<file path="src/rtl/alu_slice_sequencer.sv">
// Sequences one combinational 4-bit ALU slice over a W-bit word, one nibble per cycle.
// Latency: out_valid rises NIBBLES cycles after accept; in_ready only in IDLE, result held until out_ready.
module alu_slice_sequencer #(
    parameter int NIBBLES = 4,
    localparam int W  = 4 * NIBBLES,
    localparam int CW = (NIBBLES > 1) ? $clog2(NIBBLES) : 1
) (
    input  logic         clk,
    input  logic         rst,
    input  logic         in_valid,
    output logic         in_ready,
    input  logic [W-1:0] in_a,
    input  logic [W-1:0] in_b,
    input  logic [2:0]   in_f,
    input  logic         in_com,
    input  logic         in_cin,
    output logic         out_valid,
    input  logic         out_ready,
    output logic [W-1:0] out_d,
    output logic         out_cout,
    output logic         out_zero,
    output logic         out_equ,
    output logic [3:0]   slice_a,
    output logic [3:0]   slice_b,
    output logic [2:0]   slice_f,
    output logic         slice_com,
    output logic         slice_ci_right,
    output logic         slice_ci_left,
    input  logic [3:0]   slice_d,
    input  logic         slice_co_left,
    input  logic         slice_co_right,
    input  logic         slice_equ
);

    typedef enum logic [1:0] {IDLE, RUN, DONE} state_t;

    localparam logic [2:0]    F_ADD = 3'd0;
    localparam logic [2:0]    F_SHR = 3'd6;
    localparam logic [2:0]    F_SHL = 3'd7;
    localparam logic [CW-1:0] LAST  = CW'(NIBBLES - 1);

    state_t        state, state_nxt;
    logic [W-1:0]  a_q, b_q, res_q, res_nxt;
    logic [2:0]    f_q;
    logic          com_q, c_q, c_nxt, equ_q, equ_nxt;
    logic [CW-1:0] cnt, idx;
    logic          last;
    logic          carry_fn;

    assign in_ready  = (state == IDLE);
    assign out_valid = (state == DONE);
    assign last      = (cnt == LAST);
    assign carry_fn  = (f_q == F_ADD) || (f_q == F_SHL) || (f_q == F_SHR);

    always_comb begin
        state_nxt      = state;
        idx            = cnt;
        slice_a        = 4'd0;
        slice_b        = 4'd0;
        slice_f        = 3'd0;
        slice_com      = 1'b0;
        slice_ci_right = 1'b0;
        slice_ci_left  = 1'b0;
        res_nxt        = res_q;
        c_nxt          = c_q;
        equ_nxt        = equ_q;
        case (state)
            IDLE: if (in_valid) state_nxt = RUN;
            RUN: begin
                // right shifts walk MSB nibble first so the shift-in bit enters at the top
                idx       = (f_q == F_SHR) ? (LAST - cnt) : cnt;
                slice_a   = a_q[{idx, 2'b00} +: 4];
                slice_b   = b_q[{idx, 2'b00} +: 4];
                slice_f   = f_q;
                slice_com = com_q;
                case (f_q)
                    F_ADD, F_SHL: begin
                        slice_ci_right = c_q;
                        c_nxt          = slice_co_left;
                    end
                    F_SHR: begin
                        slice_ci_left = c_q;
                        c_nxt         = slice_co_right;
                    end
                    default: ;
                endcase
                res_nxt[{idx, 2'b00} +: 4] = slice_d;
                equ_nxt = equ_q & slice_equ;
                if (last) state_nxt = DONE;
            end
            DONE: if (out_ready) state_nxt = IDLE;
            default: state_nxt = IDLE;
        endcase
    end

    always_ff @(posedge clk or posedge rst) begin
        if (rst) state <= IDLE;
        else     state <= state_nxt;
    end

    always_ff @(posedge clk or posedge rst) begin
        if (rst) begin
            a_q      <= '0;
            b_q      <= '0;
            f_q      <= 3'd0;
            com_q    <= 1'b0;
            c_q      <= 1'b0;
            cnt      <= '0;
            equ_q    <= 1'b0;
            res_q    <= '0;
            out_d    <= '0;
            out_cout <= 1'b0;
            out_zero <= 1'b0;
            out_equ  <= 1'b0;
        end else begin
            case (state)
                IDLE: if (in_valid) begin
                    a_q   <= in_a;
                    b_q   <= in_b;
                    f_q   <= in_f;
                    com_q <= in_com;
                    c_q   <= in_cin;
                    cnt   <= '0;
                    equ_q <= 1'b1;
                    res_q <= '0;
                end
                RUN: begin
                    res_q <= res_nxt;
                    c_q   <= c_nxt;
                    equ_q <= equ_nxt;
                    cnt   <= last ? '0 : cnt + 1'b1;
                    if (last) begin
                        out_d    <= res_nxt;
                        out_cout <= carry_fn & c_nxt;
                        out_zero <= (res_nxt == '0);
                        out_equ  <= equ_nxt;
                    end
                end
                default: ;
            endcase
        end
    end

endmodule

</file>
<file path="config.mk">
export PLATFORM = asap7
export DESIGN_NAME = alu_slice_sequencer
export DESIGN_NICKNAME = d
export VERILOG_FILES = /design/src/rtl/alu_slice_sequencer.sv
export SDC_FILE = /design/constraint.sdc
export NUM_CORES = 1
export LEC_CHECK = 0
export ABC_AREA = 1
export BUFFER_PORTS_ARGS = -buffer_cell BUFx3_ASAP7_75t_R
export CORE_MARGIN = 1.5
export CORE_UTILIZATION = 40
export CORNER = WC
export DETAILED_ROUTE_END_ITERATION = 8
export GPL_ROUTABILITY_DRIVEN = 0
export PLACE_DENSITY = 0.72
export SYNTH_ARGS = -nofsm -noshare
export SYNTH_HDL_FRONTEND = slang
export SYNTH_SLANG_ARGS = --single-unit
</file>
<file path="constraint.sdc">
# times in ps, capacitances in fF
create_clock -name clk -period 833 [get_ports clk]
set_clock_uncertainty 15 [all_clocks]
set_input_delay 124.95 -clock clk [delete_from_list [all_inputs] [get_ports clk]]
set_output_delay 124.95 -clock clk [all_outputs]
set_load 0.5 [all_outputs]
</file>
<file path="asap7_excerpts/config.mk">
# Excerpt of asap7/config.mk
# A value set with ?= is a default, which the design's own settings replace.
export DONT_USE_CELLS          = *x1p*_ASAP7* *xp*_ASAP7*
export DONT_USE_CELLS          += SDF* ICG*
export MIN_ROUTING_LAYER       ?= M2
export MIN_CLK_ROUTING_LAYER   ?= M4
export MAX_ROUTING_LAYER       ?= M7
</file>
<file path="asap7_excerpts/tech.lef">
# Excerpt of asap7/lef/asap7_tech_1x_201209.lef
LAYER M1
  TYPE ROUTING ;
  DIRECTION VERTICAL ;
  PITCH 0.036 ;
  WIDTH 0.018 ;
END M1
LAYER M2
  TYPE ROUTING ;
  DIRECTION HORIZONTAL ;
  WIDTH 0.018 ;
  PITCH 0.045 0.036 ;
END M2
LAYER M3
  TYPE ROUTING ;
  DIRECTION VERTICAL ;
  PITCH 0.036 ;
  WIDTH 0.018 ;
END M3
LAYER M4
  TYPE ROUTING ;
  DIRECTION HORIZONTAL ;
  PITCH 0.048 ;
  WIDTH 0.024 ;
END M4
LAYER M5
  TYPE ROUTING ;
  DIRECTION VERTICAL ;
  PITCH 0.048 ;
  WIDTH 0.024 ;
END M5
LAYER M6
  TYPE ROUTING ;
  DIRECTION HORIZONTAL ;
  PITCH 0.064 ;
  WIDTH 0.032 ;
END M6
LAYER M7
  TYPE ROUTING ;
  DIRECTION VERTICAL ;
  PITCH 0.064 ;
  WIDTH 0.032 ;
  TYPE ROUTING ;
  DIRECTION VERTICAL ;
END M7
# Excerpt of asap7/lef/asap7sc7p5t_28_R_1x_220121a.lef
SITE asap7sc7p5t
  CLASS CORE ;
  SIZE 0.054 BY 0.270 ;
END asap7sc7p5t
</file>
<file path="asap7_excerpts/setRC.tcl">
# Excerpt of asap7/setRC.tcl
# kohm/um and fF/um, for estimates until the routed wires are extracted.
set_layer_rc -layer M2 -resistance 4.62311E-02 -capacitance 1.84542E-01
set_layer_rc -layer M3 -resistance 3.63251E-02 -capacitance 1.53955E-01
set_layer_rc -layer M4 -resistance 2.03083E-02 -capacitance 1.89434E-01
set_layer_rc -layer M5 -resistance 1.93005E-02 -capacitance 1.71593E-01
set_layer_rc -layer M6 -resistance 1.18619E-02 -capacitance 1.76146E-01
set_layer_rc -layer M7 -resistance 1.25311E-02 -capacitance 1.47030E-01
set_wire_rc -signal -resistance 3.23151E-02 -capacitance 1.73323E-01
set_wire_rc -clock -resistance 5.13971E-02 -capacitance 1.44549E-01
</file>
<file path="asap7_excerpts/cells.lib">
/* An excerpt, not the whole library; the values are those that the flow read. It holds, for a
   selection of cell families, the type with the most instances after synthesis of the first run.
   Some cells of the worst setup path after layout of the first run are included. Some of that
   path's arcs have their delay table, with only the index points near the path's slews and loads.
   Where several tables fit an arc's edges, the slowest sets its delay; tables that set no delay on
   this path are left out. Further tables are examples, with their first few index points only.
   Units and nominal conditions, the same in each file, are given once. Other cells, attributes and
   tables are omitted. */
/* asap7/lib/NLDM/asap7sc7p5t_AO_RVT_SS_nldm_211120.lib.gz */
library (asap7sc7p5t_AO_RVT_SS_nldm_211120) {
  delay_model : table_lookup;
  capacitive_load_unit (1,ff);
  leakage_power_unit : "1pW";
  time_unit : "1ps";
  voltage_unit : "1V";
  nom_temperature : 100;
  nom_voltage : 0.63;
  operating_conditions (PVT_0P63V_100C) {
    process : 1;
    temperature : 100;
    voltage : 0.63;
  }
  cell (AO21x1_ASAP7_75t_R) {
    area : 0.08748;
    leakage_power () {
      value : 1595.57;
    }
    pin (Y) {
      direction : output;
      function : "(A1 * A2) + (B)";
      max_capacitance : 46.08;
    }
    pin (A1) {
      direction : input;
      capacitance : 0.514506;
    }
    pin (A2) {
      direction : input;
      capacitance : 0.528252;
    }
    pin (B) {
      direction : input;
      capacitance : 0.529141;
    }
  }
}
/* asap7/lib/NLDM/asap7sc7p5t_INVBUF_RVT_SS_nldm_220122.lib.gz */
library (asap7sc7p5t_INVBUF_RVT_SS_nldm_211120) {
  lu_table_template (delay_template_7x7_x1) {
    variable_1 : input_net_transition;
    variable_2 : total_output_net_capacitance;
  }
  cell (BUFx3_ASAP7_75t_R) {
    area : 0.08748;
    pin (Y) {
      direction : output;
      function : "A";
      max_capacitance : 92.16;
      timing () {
        related_pin : "A";
        timing_sense : positive_unate;
        timing_type : combinational;
        cell_fall (delay_template_7x7_x1) {
          index_1 ("10, 20");
          index_2 ("1.44, 2.88, 5.76");
          values ( \
            "26.432, 29.8185, 35.4588", \
            "30.0864, 33.4763, 39.1304" \
          );
        }
      }
    }
    pin (A) {
      direction : input;
      capacitance : 0.587707;
    }
  }
  cell (INVx1_ASAP7_75t_R) {
    area : 0.04374;
    leakage_power () {
      value : 707.158;
    }
    pin (Y) {
      direction : output;
      function : "!A";
      max_capacitance : 46.08;
    }
    pin (A) {
      direction : input;
      capacitance : 0.578766;
    }
  }
  cell (INVx3_ASAP7_75t_R) {
    area : 0.0729;
    pin (Y) {
      direction : output;
      function : "!A";
      max_capacitance : 92.16;
      timing () {
        related_pin : "A";
        timing_sense : negative_unate;
        timing_type : combinational;
        cell_fall (delay_template_7x7_x1) {
          index_1 ("80, 160, 320");
          index_2 ("2.88, 5.76");
          values ( \
            "26.2912, 36.0137", \
            "35.6306, 49.2485", \
            "48.1267, 66.9776" \
          );
        }
      }
    }
    pin (A) {
      direction : input;
      capacitance : 1.64217;
    }
  }
}
/* asap7/lib/NLDM/asap7sc7p5t_OA_RVT_SS_nldm_211120.lib.gz */
library (asap7sc7p5t_OA_RVT_SS_nldm_211120) {
  lu_table_template (delay_template_7x7_x1) {
    variable_1 : input_net_transition;
    variable_2 : total_output_net_capacitance;
  }
  cell (OA21x2_ASAP7_75t_R) {
    area : 0.10206;
    pin (Y) {
      direction : output;
      function : "(A1 * B) + (A2 * B)";
      max_capacitance : 92.16;
      timing () {
        related_pin : "A2";
        timing_sense : positive_unate;
        timing_type : combinational;
        cell_fall (delay_template_7x7_x1) {
          index_1 ("20, 40, 80, 160");
          index_2 ("1.44, 2.88");
          values ( \
            "40.2472, 45.5464", \
            "46.4492, 51.7218", \
            "56.8295, 62.3002", \
            "70.5312, 76.339" \
          );
        }
      }
    }
    pin (A1) {
      direction : input;
      capacitance : 0.513005;
    }
    pin (A2) {
      direction : input;
      capacitance : 0.542924;
    }
    pin (B) {
      direction : input;
      capacitance : 0.531608;
    }
  }
  cell (OAI21x1_ASAP7_75t_R) {
    area : 0.11664;
    pin (Y) {
      direction : output;
      function : "(!A1 * !A2) + (!B)";
      max_capacitance : 46.08;
      timing () {
        related_pin : "A1";
        timing_sense : negative_unate;
        timing_type : combinational;
        cell_rise (delay_template_7x7_x1) {
          index_1 ("20, 40, 80");
          index_2 ("1.44, 2.88");
          values ( \
            "24.2141, 33.5061", \
            "30.4295, 39.6214", \
            "39.0261, 51.4414" \
          );
        }
      }
    }
    pin (A1) {
      direction : input;
      capacitance : 1.02824;
    }
    pin (A2) {
      direction : input;
      capacitance : 0.874367;
    }
    pin (B) {
      direction : input;
      capacitance : 1.16756;
    }
  }
  cell (OAI22x1_ASAP7_75t_R) {
    area : 0.1458;
    pin (Y) {
      direction : output;
      function : "(!A1 * !A2) + (!B1 * !B2)";
      max_capacitance : 46.08;
      timing () {
        related_pin : "A1";
        timing_sense : negative_unate;
        timing_type : combinational;
        when : "(!A2 * B1 * !B2)";
        cell_fall (delay_template_7x7_x1) {
          index_1 ("160, 320");
          index_2 ("0.72, 1.44");
          values ( \
            "41.3294, 48.849", \
            "55.4765, 65.6185" \
          );
        }
      }
    }
    pin (A1) {
      direction : input;
      capacitance : 0.986373;
    }
    pin (A2) {
      direction : input;
      capacitance : 1.12479;
    }
    pin (B1) {
      direction : input;
      capacitance : 0.900174;
    }
    pin (B2) {
      direction : input;
      capacitance : 1.03847;
    }
  }
}
/* asap7/lib/NLDM/asap7sc7p5t_SEQ_RVT_SS_nldm_220123.lib */
library (asap7sc7p5t_SEQ_RVT_SS_nldm_220123) {
  lu_table_template (delay_template_7x7) {
    variable_1 : input_net_transition;
    variable_2 : total_output_net_capacitance;
  }
  power_lut_template (passive_power_template_7x1) {
    variable_1 : input_transition_time;
  }
  cell (DFFASRHQNx1_ASAP7_75t_R) {
    area : 0.37908;
    leakage_power () {
      value : 4004.39;
    }
    pin (QN) {
      direction : output;
      function : "IQN";
      max_capacitance : 46.08;
      timing () {
        related_pin : "CLK";
        timing_sense : non_unate;
        timing_type : rising_edge;
        cell_rise (delay_template_7x7) {
          index_1 ("20, 40");
          index_2 ("5.76, 11.52");
          values ( \
            "124.919, 163.711", \
            "131.846, 170.7" \
          );
        }
      }
    }
    pin (CLK) {
      direction : input;
      capacitance : 0.433982;
      internal_power () {
        when : "(!D * !RESETN * !SETN * !QN)";
        rise_power (passive_power_template_7x1) {
          index_1 ("5, 10");
          values ( \
            "0.212268, 0.210696" \
          );
        }
      }
    }
    pin (D) {
      direction : input;
      capacitance : 0.527811;
    }
    pin (RESETN) {
      direction : input;
      capacitance : 0.704025;
    }
    pin (SETN) {
      direction : input;
      capacitance : 1.02641;
    }
    ff (IQN,IQNN) {
      clear : "!SETN";
      clocked_on : "CLK";
      next_state : "!D";
      preset : "!RESETN";
    }
  }
}
/* asap7/lib/NLDM/asap7sc7p5t_SIMPLE_RVT_SS_nldm_211120.lib.gz */
library (asap7sc7p5t_SIMPLE_RVT_SS_nldm_211120) {
  lu_table_template (delay_template_7x7_x1) {
    variable_1 : input_net_transition;
    variable_2 : total_output_net_capacitance;
  }
  cell (NAND2x2_ASAP7_75t_R) {
    area : 0.1458;
    pin (Y) {
      direction : output;
      function : "(!A) + (!B)";
      max_capacitance : 92.16;
      timing () {
        related_pin : "B";
        timing_sense : negative_unate;
        timing_type : combinational;
        cell_fall (delay_template_7x7_x1) {
          index_1 ("20, 40, 80");
          index_2 ("5.76, 11.52, 23.04");
          values ( \
            "23.9014, 36.5206, 61.8647", \
            "30.7435, 43.6297, 68.6859", \
            "40.5806, 56.8389, 82.6323" \
          );
        }
      }
    }
    pin (A) {
      direction : input;
      capacitance : 1.79122;
    }
    pin (B) {
      direction : input;
      capacitance : 1.91095;
    }
  }
  cell (NOR2x1_ASAP7_75t_R) {
    area : 0.08748;
    leakage_power () {
      value : 1352.53;
    }
    pin (Y) {
      direction : output;
      function : "(!A * !B)";
      max_capacitance : 46.08;
    }
    pin (A) {
      direction : input;
      capacitance : 0.940205;
    }
    pin (B) {
      direction : input;
      capacitance : 0.955654;
    }
  }
}
</file>
Cells and area after synthesis of the first run, for the excerpt's cell types
instances and area
  library cell                   count  total area (um^2)
  NOR2x1                         78     6.823
  DFFASRHQNx1                    77     29.189
  AO21x1                         70     6.124
  INVx1                          40     1.750
  OAI22x1                        16     2.333
  OAI21x1                        13     1.516
  OA21x2                         12     1.225
  NAND2x2                        9      1.312
  BUFx3                          7      0.612
  INVx3                          2      0.146
  types not in the excerpt (18)  99     10.877
  total                          423    61.907

Worst setup path after layout of the first run, arc by arc
Loads are pin plus wire capacitance. Wire resistance can move a delay away from a plain table lookup.

start of the path
  path type = register to output
  clock arrival at the launching flip-flop = 92.9 ps

arc by arc
  library cell  pins       edge in and out  wire delay to the input (ps)  input transition (ps)  fanout  load (fF)  arc delay (ps)
  DFFASRHQNx1   CLK -> QN  rise -> rise     0.0                           34.7                   9       9.39       154.2
  INVx3         A -> Y     rise -> fall     0.5                           156.4                  6       5.75       48.4
  OAI21x1       A1 -> Y    fall -> rise     0.4                           54.6                   1       1.99       37.5
  NAND2x2       B -> Y     rise -> fall     0.1                           48.0                   7       8.77       39.3
  NAND2x1       A -> Y     fall -> rise     0.8                           55.4                   12      14.78      122.7
  OAI22x1       A1 -> Y    rise -> fall     4.0                           232.5                  1       0.70       47.5
  OA21x2        A2 -> Y    fall -> fall     0.1                           56.2                   1       0.92       48.7
  BUFx3         A -> Y     fall -> fall     0.1                           18.3                   1       1.01       28.4

at the end point
  arrival time = 625.7 ps
  data required time = 693.0 ps
  path slack = 67.3 ps

==> results.ini, run 1 <==
[critical_path]
crit_fanout = 12
cp_top_family = simple AND/OR/NAND/NOR gates
r2r-end = out_zero$_DFFE_PP0P_
startpoint_type = register
path_class = reg2out
slowest_stage = DFFASRHQNx1
worst-r2r-cell-count = 10
required_ps = 693
r2r_start = f_q[0]$_DFFE_PP0P_
critPathCaptureType = output pin
arrival_ps = 626
max_stage_delay_ps = 154
path_cells = INVx3 > OAI21x1 > NAND2x2 > NAND2x1 > OAI22x1 > OA21x2 > BUFx3
reg2reg_slack_ps = 199
crit_buf_inv = 2

[clock_tree]
clkSlewWorstSetupHoldPaths_ps = 39
ctsResizeCount = 0
cts_buffers = 9
cts.path.max_buffers = 2
cts_setup_buffers = 0
cts.sinks = 77
ctsRootBufferMaster = BUFx4
insertion_delay_ps = 94
htree_levels = 3
cts_tree = done
ctsHoldBuffers = 0

[global_route]
grt_pass1_wl_um = 1978
grt_use_total_pct = 6.392
gr-total-overflow = 0
grt_pass1_vias = 3966
grt_start_max_net_pins = 73

[finish]
fin_area_um2 = 74.62
drive_gt1_share_pct = 24.26
final_cells = 663
area_growth_pct = 20.54
diodes = 0
nets = 616

[pwr]
p_leak_uw = 0.6950
vdd_ir_drop_max_mv = 2.229
finalPower_uw = 509.3
power_density_nw_per_um2 = 6825

[timing]
fin_crit_ps = 765.7
final-hold-violation-count = 0
final_max_slew_viol_count = 0
tightest_slew_ps = 260.0
fmax_ghz = 1.306
fin_tns_setup_ps = 0
slew-limit-headroom_pct = 18.74
finalSetupViolCount = 0
post-route-period-util_pct = 91.92
rsz0062_at_grt = false

[yosys]
ys_seq_area_share_pct = 47.15
synthCells = 423
syn-mean-instance-area_um2 = 0.1464
ys_warn_count = 1
syn-cell-area_um2 = 61.91
yosysUniqueCellTypes = 28
synth.ff_latch_count = 77

[detailed_routing]
drt-m2-wl_um = 448
ant_nets = 0
post_drt_wl_per_cell_um = 1.833
drc = 0
num_vias = 4150
first_iter_violations = 129
routed_via_density = 6.259
m4_wirelength_um = 158
route.m3.wl_um = 568
dr.pass1.iters = 4
wl_um = 1215

[run_status]
outcome = finished, final reports clean

[floorplan]
dieHeight_um = 15.44
die-area_um2 = 238.4
core_area_um2 = 150.9
fp-row-count = 45
start_util_pct = 41.02
chipWidth_um = 15.44
ioPinCount = 83

[run]
drv_cap = 0

[placed_design]
dp_hpwl_um = 924.6
port_buffers = 82
dp_cells = 647
dpl-instance-area_um2 = 72.80

[min_path]
hp-class = in2reg
holdCritStartpoint = in_b[12]
hold_depth = 2
hold_path_end = b_q[12]$_DFFE_PP0P_

==> power breakdown <==
group	switching [uW]	total, uW	internal (uW)
Sequential	33.4	172	138
Combinational	157	280	123
Clock	30.2	57.6	27.4
Total	220	509	288
==> worst max path at each step <==
stage,to,startpoint,cells past startpoint
2_1_floorplan,slice_a[0],f_q[2]$_DFFE_PP0P_,8
3_3_place_gp,slice_a[0],f_q[0]$_DFFE_PP0P_,7
3_5_place_dp,slice_b[0],f_q[0]$_DFFE_PP0P_,7
4_1_cts,slice_b[0],f_q[0]$_DFFE_PP0P_,7
5_1_grt,slice_a[0],f_q[0]$_DFFE_PP0P_,7
6_report,slice_a[1],f_q[0]$_DFFE_PP0P_,7
==> worst reg2reg max path, delay by kind of cell, from the launching register on <==
family | cells | stage delay (ps)
simple gates | 7 | 334
buf+inv | 1 | 49
flops | 1 | 154
compound gates | 2 | 55
==> registers in the layout, indices dropped and copies added, names as in the netlist, 2 cells and up <==
name / cells
b_q: 16
f_q: 3
res_q: 16
out_d: 16
cnt: 2
a_q: 16
state: 2
==> cells in the final DEF, fill, tap and decap left out, drive strengths merged <==
cell type	Yosys	layout
BUF	27	97
NOR2	83	83
DFFASRHQN	77	77
TIEHI	1	77
AO21	70	70
INV	46	50
NAND2	29	29
OAI22	16	16
OAI21	13	13
OA21	12	12
AOI21	11	11
NAND3	10	10
AND3	9	9
NOR3	6	6
AO32	4	4
AND2	3	3
AND4	3	3
AO22	2	2
OA22	1	1
==> per-stage QoR <==
stage / hold slack [ps] / setup slack (ps) / util (%)
after floorplan: 66.31 / 297.9 / -
after global placement: 71.40 / 190.2 / 48.24
after detailed placement: 73.19 / 177.9 / 48.24
after CTS: 34.50 / 67.67 / 49.45
after global routing: 29.83 / 38.30 / 49.45
final: 36.36 / 67.33 / 49.45
==> cell usage after synthesis <==
cell          n  share of area, %
TIEHIx1       1             0.071
NOR2x1       78                11
BUFx2        15               1.8
NOR3x1        5               1.3
AO22x1        2              0.42
AND3x1        9               1.3
BUFx12f       1              0.42
NAND3x1      10               2.6
BUFx4f        1              0.19
OAI22x1      16               3.8
AND4x1        3              0.49
NOR2x2        5               1.2
INVx1        40               2.8
NAND2x2       9               2.1
AND2x2        3              0.42
BUFx6f        3              0.71
AO32x1        4              0.75
AO21x1       70               9.9
DFFASRHQNx1  77                47
BUFx3         7              0.99
INVx2         4              0.38
OA22x2        1              0.24
OA21x2       12               2.0
OAI21x1      13               2.4
NOR3x2        1              0.47
NAND2x1      20               2.8
INVx3         2              0.24
AOI21x1      11               2.1
==> layer usage <==
metal,GRT usage (%),part of all wire (%),vias to the layer above
M1,-,-,1597
M2,13.50,37,2269
M3,11.94,47,249
M4,3.913,13,35
M5,2.102,3.2,0
M6,0,0,0
M7,0,0,-
==> final cells by class <==
type | instances | area (um2)
Multi-Input combinational cell | 272 | 28.02
Tap cell | 90 | 2.624
Clock buffer | 12 | 1.473
Sequential cell | 77 | 29.19
Fill cell | 763 | 76.28
Tie cell | 77 | 3.368
Inverter | 46 | 2.158
Clock inverter | 4 | 0.3499
Timing Repair Buffer | 85 | 7.436
==> cells by family (layout without fill, tap and decap cells) <==
group | after synthesis | count (layout) | synth area share (%)
AND/OR/NAND/NOR | 143 | 143 | 23.69
AO/OA/AOI/OAI | 129 | 129 | 21.57
flip-flops | 77 | 77 | 47.15
buffers and inverters | 73 | 147 | 7.513
other | 1 | 77 | 0.07065
No activity file was read; power rests on OpenSTA's default activity.
==> run 2, diff against run 1 <==
--- a/config.mk
+++ b/config.mk
@@ -13,6 +13,7 @@
 export DETAILED_ROUTE_END_ITERATION = 8
 export GPL_ROUTABILITY_DRIVEN = 0
 export PLACE_DENSITY = 0.72
+export SLEW_MARGIN = 40
 export SYNTH_ARGS = -nofsm -noshare
 export SYNTH_HDL_FRONTEND = slang
 export SYNTH_SLANG_ARGS = --single-unit
==> constraint.sdc (replaced) <==
# times in ps, capacitances in fF
create_clock -name clk -period 833 [get_ports clk]
set_clock_uncertainty 15 [all_clocks]
set_input_delay 83.3 -clock clk [delete_from_list [all_inputs] [get_ports clk]]
set_output_delay 83.3 -clock clk [all_outputs]
set_load 0.5 [all_outputs]
==> run 2 against run 1 <==
Effect of this change: worst setup slack gained 79 ps; highest routed layer unchanged; final cell count is 6.9% higher; largest cell class unchanged; non-clock buffer count grew 46.
==> results.ini, run 2 (same netlist as run 1, synthesis figures left out) <==
[clock_tree]
cts_tree = done
cts.path.max_buffers = 2
cts_buffers = 9
clkSlewWorstSetupHoldPaths_ps = 33
insertion_delay_ps = 93
htree_levels = 3
ctsRootBufferMaster = BUFx4
ctsResizeCount = 0
cts.sinks = 77

[floorplan]
ioPinCount = 83
start_util_pct = 41.02
core_area_um2 = 150.9
fp-row-count = 45
chipWidth_um = 15.44
die-area_um2 = 238.4
dieHeight_um = 15.44

[global_route]
grt_start_max_net_pins = 38
grt_pass1_vias = 4192
grt_use_total_pct = 6.632
grt_pass1_wl_um = 2074
gr-total-overflow = 0

[critical_path]
required_ps = 735
arrival_ps = 589
cp_top_family = buffers and inverters
path_class = reg2out
reg2reg_slack_ps = 255
crit_buf_inv = 4
critPathCaptureType = output pin
slowest_stage = DFFASRHQNx1
worst-r2r-cell-count = 10
crit_fanout = 9
path_cells = INVx3 > OAI21x1 > NAND2x2 > NAND2x1 > BUFx3 > BUFx3 > OAI22x1 > OA21x2 > BUFx3
cp_common_cell = BUFx3
startpoint_type = register
r2r_start = f_q[0]$_DFFE_PP0P_
r2r-end = out_zero$_DFFE_PP0P_
max_stage_delay_ps = 156

[finish]
utilization_pct = 52.21
drive_gt1_share_pct = 29.89
diodes = 0
layout_commonest_cell = BUFx3
final_cell_mix = 87 x BUFx3, 78 x NOR2x1, 77 x DFFASRHQNx1, 77 x TIEHIx1, 70 x AO21x1
area_growth_pct = 27.27
final_cells = 709
nets = 662

[pwr]
power_density_nw_per_um2 = 6594
p_leak_uw = 0.7673
vdd_ir_drop_max_mv = 2.190

[detailed_routing]
num_vias = 4370
routed_via_density = 6.164
dr.pass1.iters = 3
wl_um = 1262
route.m3.wl_um = 604
drc = 0
ant_nets = 0
post_drt_wl_per_cell_um = 1.780
drt-m2-wl_um = 471
m4_wirelength_um = 146
first_iter_violations = 90

[timing]
final_max_slew_viol_count = 0
tightest_slew_ps = 184.2
post-route-period-util_pct = 82.45
final-hold-violation-count = 0
fin_crit_ps = 686.8
fmax_ghz = 1.456
fin_tns_setup_ps = 0
finalSetupViolCount = 0
slew-limit-headroom_pct = 42.45
rsz0062_at_grt = false

[placed_design]
dp_hpwl_um = 976.3
dp_cells = 654
port_buffers = 82

[run_status]
outcome = finished, final reports clean

[run]
drv_cap = 0

[min_path]
hp-class = in2async

## run 2: cell types whose count changed in the layout (fill, tap and decap cells not counted)
| cell | delta |
|---|---|
| BUFx3 | +5 |
| INVx2 | -1 |
| BUFx2 | +41 |
| INVx5 | -1 |
| BUFx16f | +2 |
| BUFx10 | +1 |
| INVx4 | -2 |
| BUFx12 | +1 |
## run 2: worst min-delay path, cell delays in order
cell	delay [ps]
BUFx2	23
BUFx3	26
INVx3	27
## run 2: where the power goes
group / switching, uW / internal (uW)
combinational: 160 / 131
clock: 27.1 / 29.0
sequential: 33.7 / 138
total: 220 / 298
## run 2: final cells by class
cell class | instances | area (um2)
fillers | 776 | 72.11
flip-flops and latches | 77 | 29.19
multi-input cells | 272 | 28.02
repair buffers | 131 | 11.65
tie cells | 77 | 3.368
well taps | 90 | 2.624
inverters | 46 | 2.172
clock buffers | 16 | 1.764
## run 2: worst max-delay path by stage
stage | depth (start not counted) | end | from | slack (ps)
after detailed placement | 9 | slice_b[0] | f_q[0]$_DFFE_PP0P_ | 254
after CTS | 9 | slice_b[0] | f_q[0]$_DFFE_PP0P_ | 145
after floorplan | 8 | slice_a[0] | f_q[2]$_DFFE_PP0P_ | 340
after global placement | 10 | out_zero$_DFFE_PP0P_ | f_q[0]$_DFFE_PP0P_ | 225
final | 9 | slice_b[0] | f_q[0]$_DFFE_PP0P_ | 146
after global routing | 9 | slice_b[0] | f_q[0]$_DFFE_PP0P_ | 122
## run 2: timing repair
item	4_1_cts	5_1_grt
setup buffers	0	0
hold buffers	37	2
endpoints found under the hold margin	46	2
## run 2: metal layers
layer,track usage [%],up-vias,share of wire [%]
M6,0,0,0
M1,-,1689,-
M3,12.71,262,48
M2,14.54,2378,37
M7,0,-,0
M4,3.296,41,12
M5,1.917,0,3.2
## run 2: through the flow
| step | hold WS (ps) | area (um2) | setup WS [ps] | total power (uW) |
|---|---|---|---|---|
| final | 6.850 | 78.79 | 146.2 | 519.6 |
| after CTS | 2.615 | 78.64 | 145.4 | 521.9 |
| after global routing | 1.726 | 78.79 | 122.3 | 541.7 |
| after global placement | 73.29 | 72.80 | 224.6 | 450.5 |
| after detailed placement | 72.27 | 74.18 | 253.7 | 463.9 |
| after floorplan | 66.31 | 65.23 | 339.6 | 410.8 |
==> run 3, diff against run 2 <==
--- a/config.mk
+++ b/config.mk
@@ -5,7 +5,7 @@
 export SDC_FILE = /design/constraint.sdc
 export NUM_CORES = 1
 export LEC_CHECK = 0
-export ABC_AREA = 1
+export ABC_AREA = 0
 export BUFFER_PORTS_ARGS = -buffer_cell BUFx3_ASAP7_75t_R
 export CORE_MARGIN = 1.5
 export CORE_UTILIZATION = 40
==> constraint.sdc (replaced) <==
# times in ps, capacitances in fF
create_clock -name clk -period 680 [get_ports clk]
set_clock_uncertainty 15 [all_clocks]
set_input_delay 68 -clock clk [delete_from_list [all_inputs] [get_ports clk]]
set_output_delay 68 -clock clk [all_outputs]
set_load 0.5 [all_outputs]
==> run 3 against run 2 <==
Effect of this change: non-clock buffer count up 12; combinational power is 30% higher; die area shrank 1.1%; wire length is 10% higher; clock power increased by 16%; synthesized area shrank 1.4%; global-route usage grew 0.78 points; critical path depth fell by 1; worst setup slack worse by 120 ps; synthesized cell count decreased by 1.7%; via count increased by 6.1%.
==> results.ini, run 3 <==
[run_status]
outcome = finished, final reports clean

[placed_design]
dp_hpwl_um = 1026
post-place-ws_ps = 123.4
port_buffers = 82
dpl-instance-area_um2 = 72.11

[detailed_routing]
first_iter_violations = 153
post_drt_wl_per_cell_um = 1.979
wl_um = 1391
num_vias = 4638
ant_nets = 0
dr.pass1.iters = 4
routed_via_density = 6.597
drc = 0

[clock_tree]
cts_tree = done
insertion_delay_ps = 95
cts.sinks = 77
cts_setup_buffers = 0
cts.path.max_buffers = 2
ctsRootBufferMaster = BUFx4
ctsResizeCount = 0
clkSlewWorstSetupHoldPaths_ps = 37
htree_levels = 3
ctsHoldBuffers = 42
cts_buffers = 9

[yosys]
synth_ff_type = DFFASRHQNx1
synth.ff_latch_count = 77
netlist_top_cells_area = DFFASRHQNx1 48%, OA21x2 11%, NAND2x1 6.9%
yosysUniqueCellTypes = 37
ys_seq_area_share_pct = 47.80
ys_warn_count = 1
yosysTopAreaCell = DFFASRHQNx1
netlist_top_cells_count = 77 x DFFASRHQNx1, 63 x OA21x2, 48 x NAND2x1, 43 x INVx1, 30 x BUFx2
syn-mean-instance-area_um2 = 0.1468
ys_async_sr_fraction_pct = 100.0
synth_top_area_share_pct = 47.80
synthCells = 416
syn-cell-area_um2 = 61.06
synth_most_common_cell = DFFASRHQNx1

[floorplan]
ioPinCount = 83
dieHeight_um = 15.36
fp-row-count = 45
die-area_um2 = 235.8
chipWidth_um = 15.36
core_area_um2 = 149.6
start_util_pct = 40.82

[global_route]
grt_pass1_vias = 4339
gr-total-overflow = 0
grt_use_total_pct = 7.408
grt_start_max_net_pins = 48
grt_pass1_wl_um = 2199

[critical_path]
arrival_ps = 566
worst-r2r-cell-count = 6
r2r_start = state[0]$_DFFE_PP0P_
reg2reg_slack_ps = 119
critPathCaptureType = output pin
path_class = reg2out
crit_fanout = 9
startpoint_type = register
r2r-end = out_zero$_DFFE_PP0P_
required_ps = 597

[finish]
layout_commonest_cell = BUFx3
fin_area_um2 = 77.84
diodes = 0
fillerInstances = 779
area_growth_pct = 27.48
nets = 656
multiInputGateArea_um2 = 26.74
regArea_um2 = 29.19
drive_gt1_share_pct = 42.74
final_cell_mix = 91 x BUFx3, 77 x DFFASRHQNx1, 77 x TIEHIx1, 63 x OA21x2, 49 x BUFx2

[min_path]
holdCritStartpoint = in_valid
hold_depth = 3
hp-class = in2reg
hold_path_end = res_q[7]$_DFFE_PP0P_

[timing]
final-hold-violation-count = 0
final_max_slew_viol_count = 0
fin_tns_setup_ps = 0
rsz0062_at_grt = false
tightest_slew_ps = 153.7
fmax_ghz = 1.541
fin_crit_ps = 649.0
slew-limit-headroom_pct = 51.97
post-route-period-util_pct = 95.43
worst_slack_ps = 31.05
finalSetupViolCount = 0

[pwr]
p_leak_uw = 0.7469
vdd_ir_drop_max_mv = 1.871
power_density_nw_per_um2 = 8575
finalPower_uw = 667.5

[run]
drv_cap = 0

[run 3: cell count changes after synthesis, moves of 7 or more]
cell	previous run	this run
NOR2x1	78	10
AO21x1	70	17
OA21x2	12	63
NAND2x1	20	48
BUFx2	15	30
AO32x1	4	18
OA211x2	0	11
NAND3x1	10	0
OAI21x1	13	3
NAND2x2	9	0
AND2x2	3	10
[run 3: per-layer routing]
layer	up-vias	part of all wire (%)	global-route usage [%]	wire, um
M7	-	0	0	0
M6	0	0	0	0
M5	0	3.4	2.551	47
M4	49	13	3.054	174
M3	320	49	14.63	675
M2	2532	35	16.03	493
M1	1737	-	-	-
[run 3: critical path: stages (launching register included)]
cell         delay, ps
DFFASRHQNx1        132
BUFx2               72
NOR2x1              43
AOI22x1             46
BUFx3               47
BUFx3               41
OAI22x1             21
OA21x2              40
BUFx3               27
[run 3: through the flow]
| step | std cells | hold slack (ps) | util [%] |
|---|---|---|---|
| finish | 703 | 6.162 | 52.04 |
| global placement | 634 | 68.64 | 48.08 |
| CTS | 694 | 2.505 | 51.33 |
| global route | 703 | 1.399 | 52.04 |
| floorplan | 492 | 62.94 | - |
| detailed placement | 636 | 69.52 | 48.21 |
[run 3: area by class of cell]
class	instances	share of cell area (%)
well taps	90	3.371
multi-input cells	254	34.35
repair buffers	143	15.70
flip-flops and latches	77	37.50
clock buffers	11	1.536
clock inverters	5	0.5244
inverters	46	2.697
tie cells	77	4.327
[run 3: cell families after synthesis]
| family | after synthesis | synth area share (%) |
|---|---|---|
| AOI/OAI and AO/OA | 151 | 27.89 |
| xor gates and xnor gates | 1 | 0.2627 |
| buffers and inverters | 84 | 8.333 |
| DFF | 77 | 47.80 |
| other | 1 | 0.07163 |
| and+or+nand+nor | 102 | 15.64 |
[run 3: worst max-delay path by stage]
| stage | start | to | slack [ps] |
|---|---|---|---|
| 2_1_floorplan | f_q[2]$_DFFE_PP0P_ | out_zero$_DFFE_PP0P_ | 206 |
| 3_3_place_gp | state[0]$_DFFE_PP0P_ | out_zero$_DFFE_PP0P_ | 131 |
| 6_report | cnt[1]$_DFFE_PP0P_ | slice_a[2] | 31 |
| 4_1_cts | cnt[1]$_DFFE_PP0P_ | slice_b[1] | 33 |
| 3_5_place_dp | state[0]$_DFFE_PP0P_ | out_zero$_DFFE_PP0P_ | 123 |
| 5_1_grt | cnt[1]$_DFFE_PP0P_ | slice_a[2] | 12 |
[run 3: report_power, final]
group	internal, uW	switching, uW	total, uW
Clock	27.3	37.9	65.3
Combinational	201	177	379
Sequential	179	44.4	223
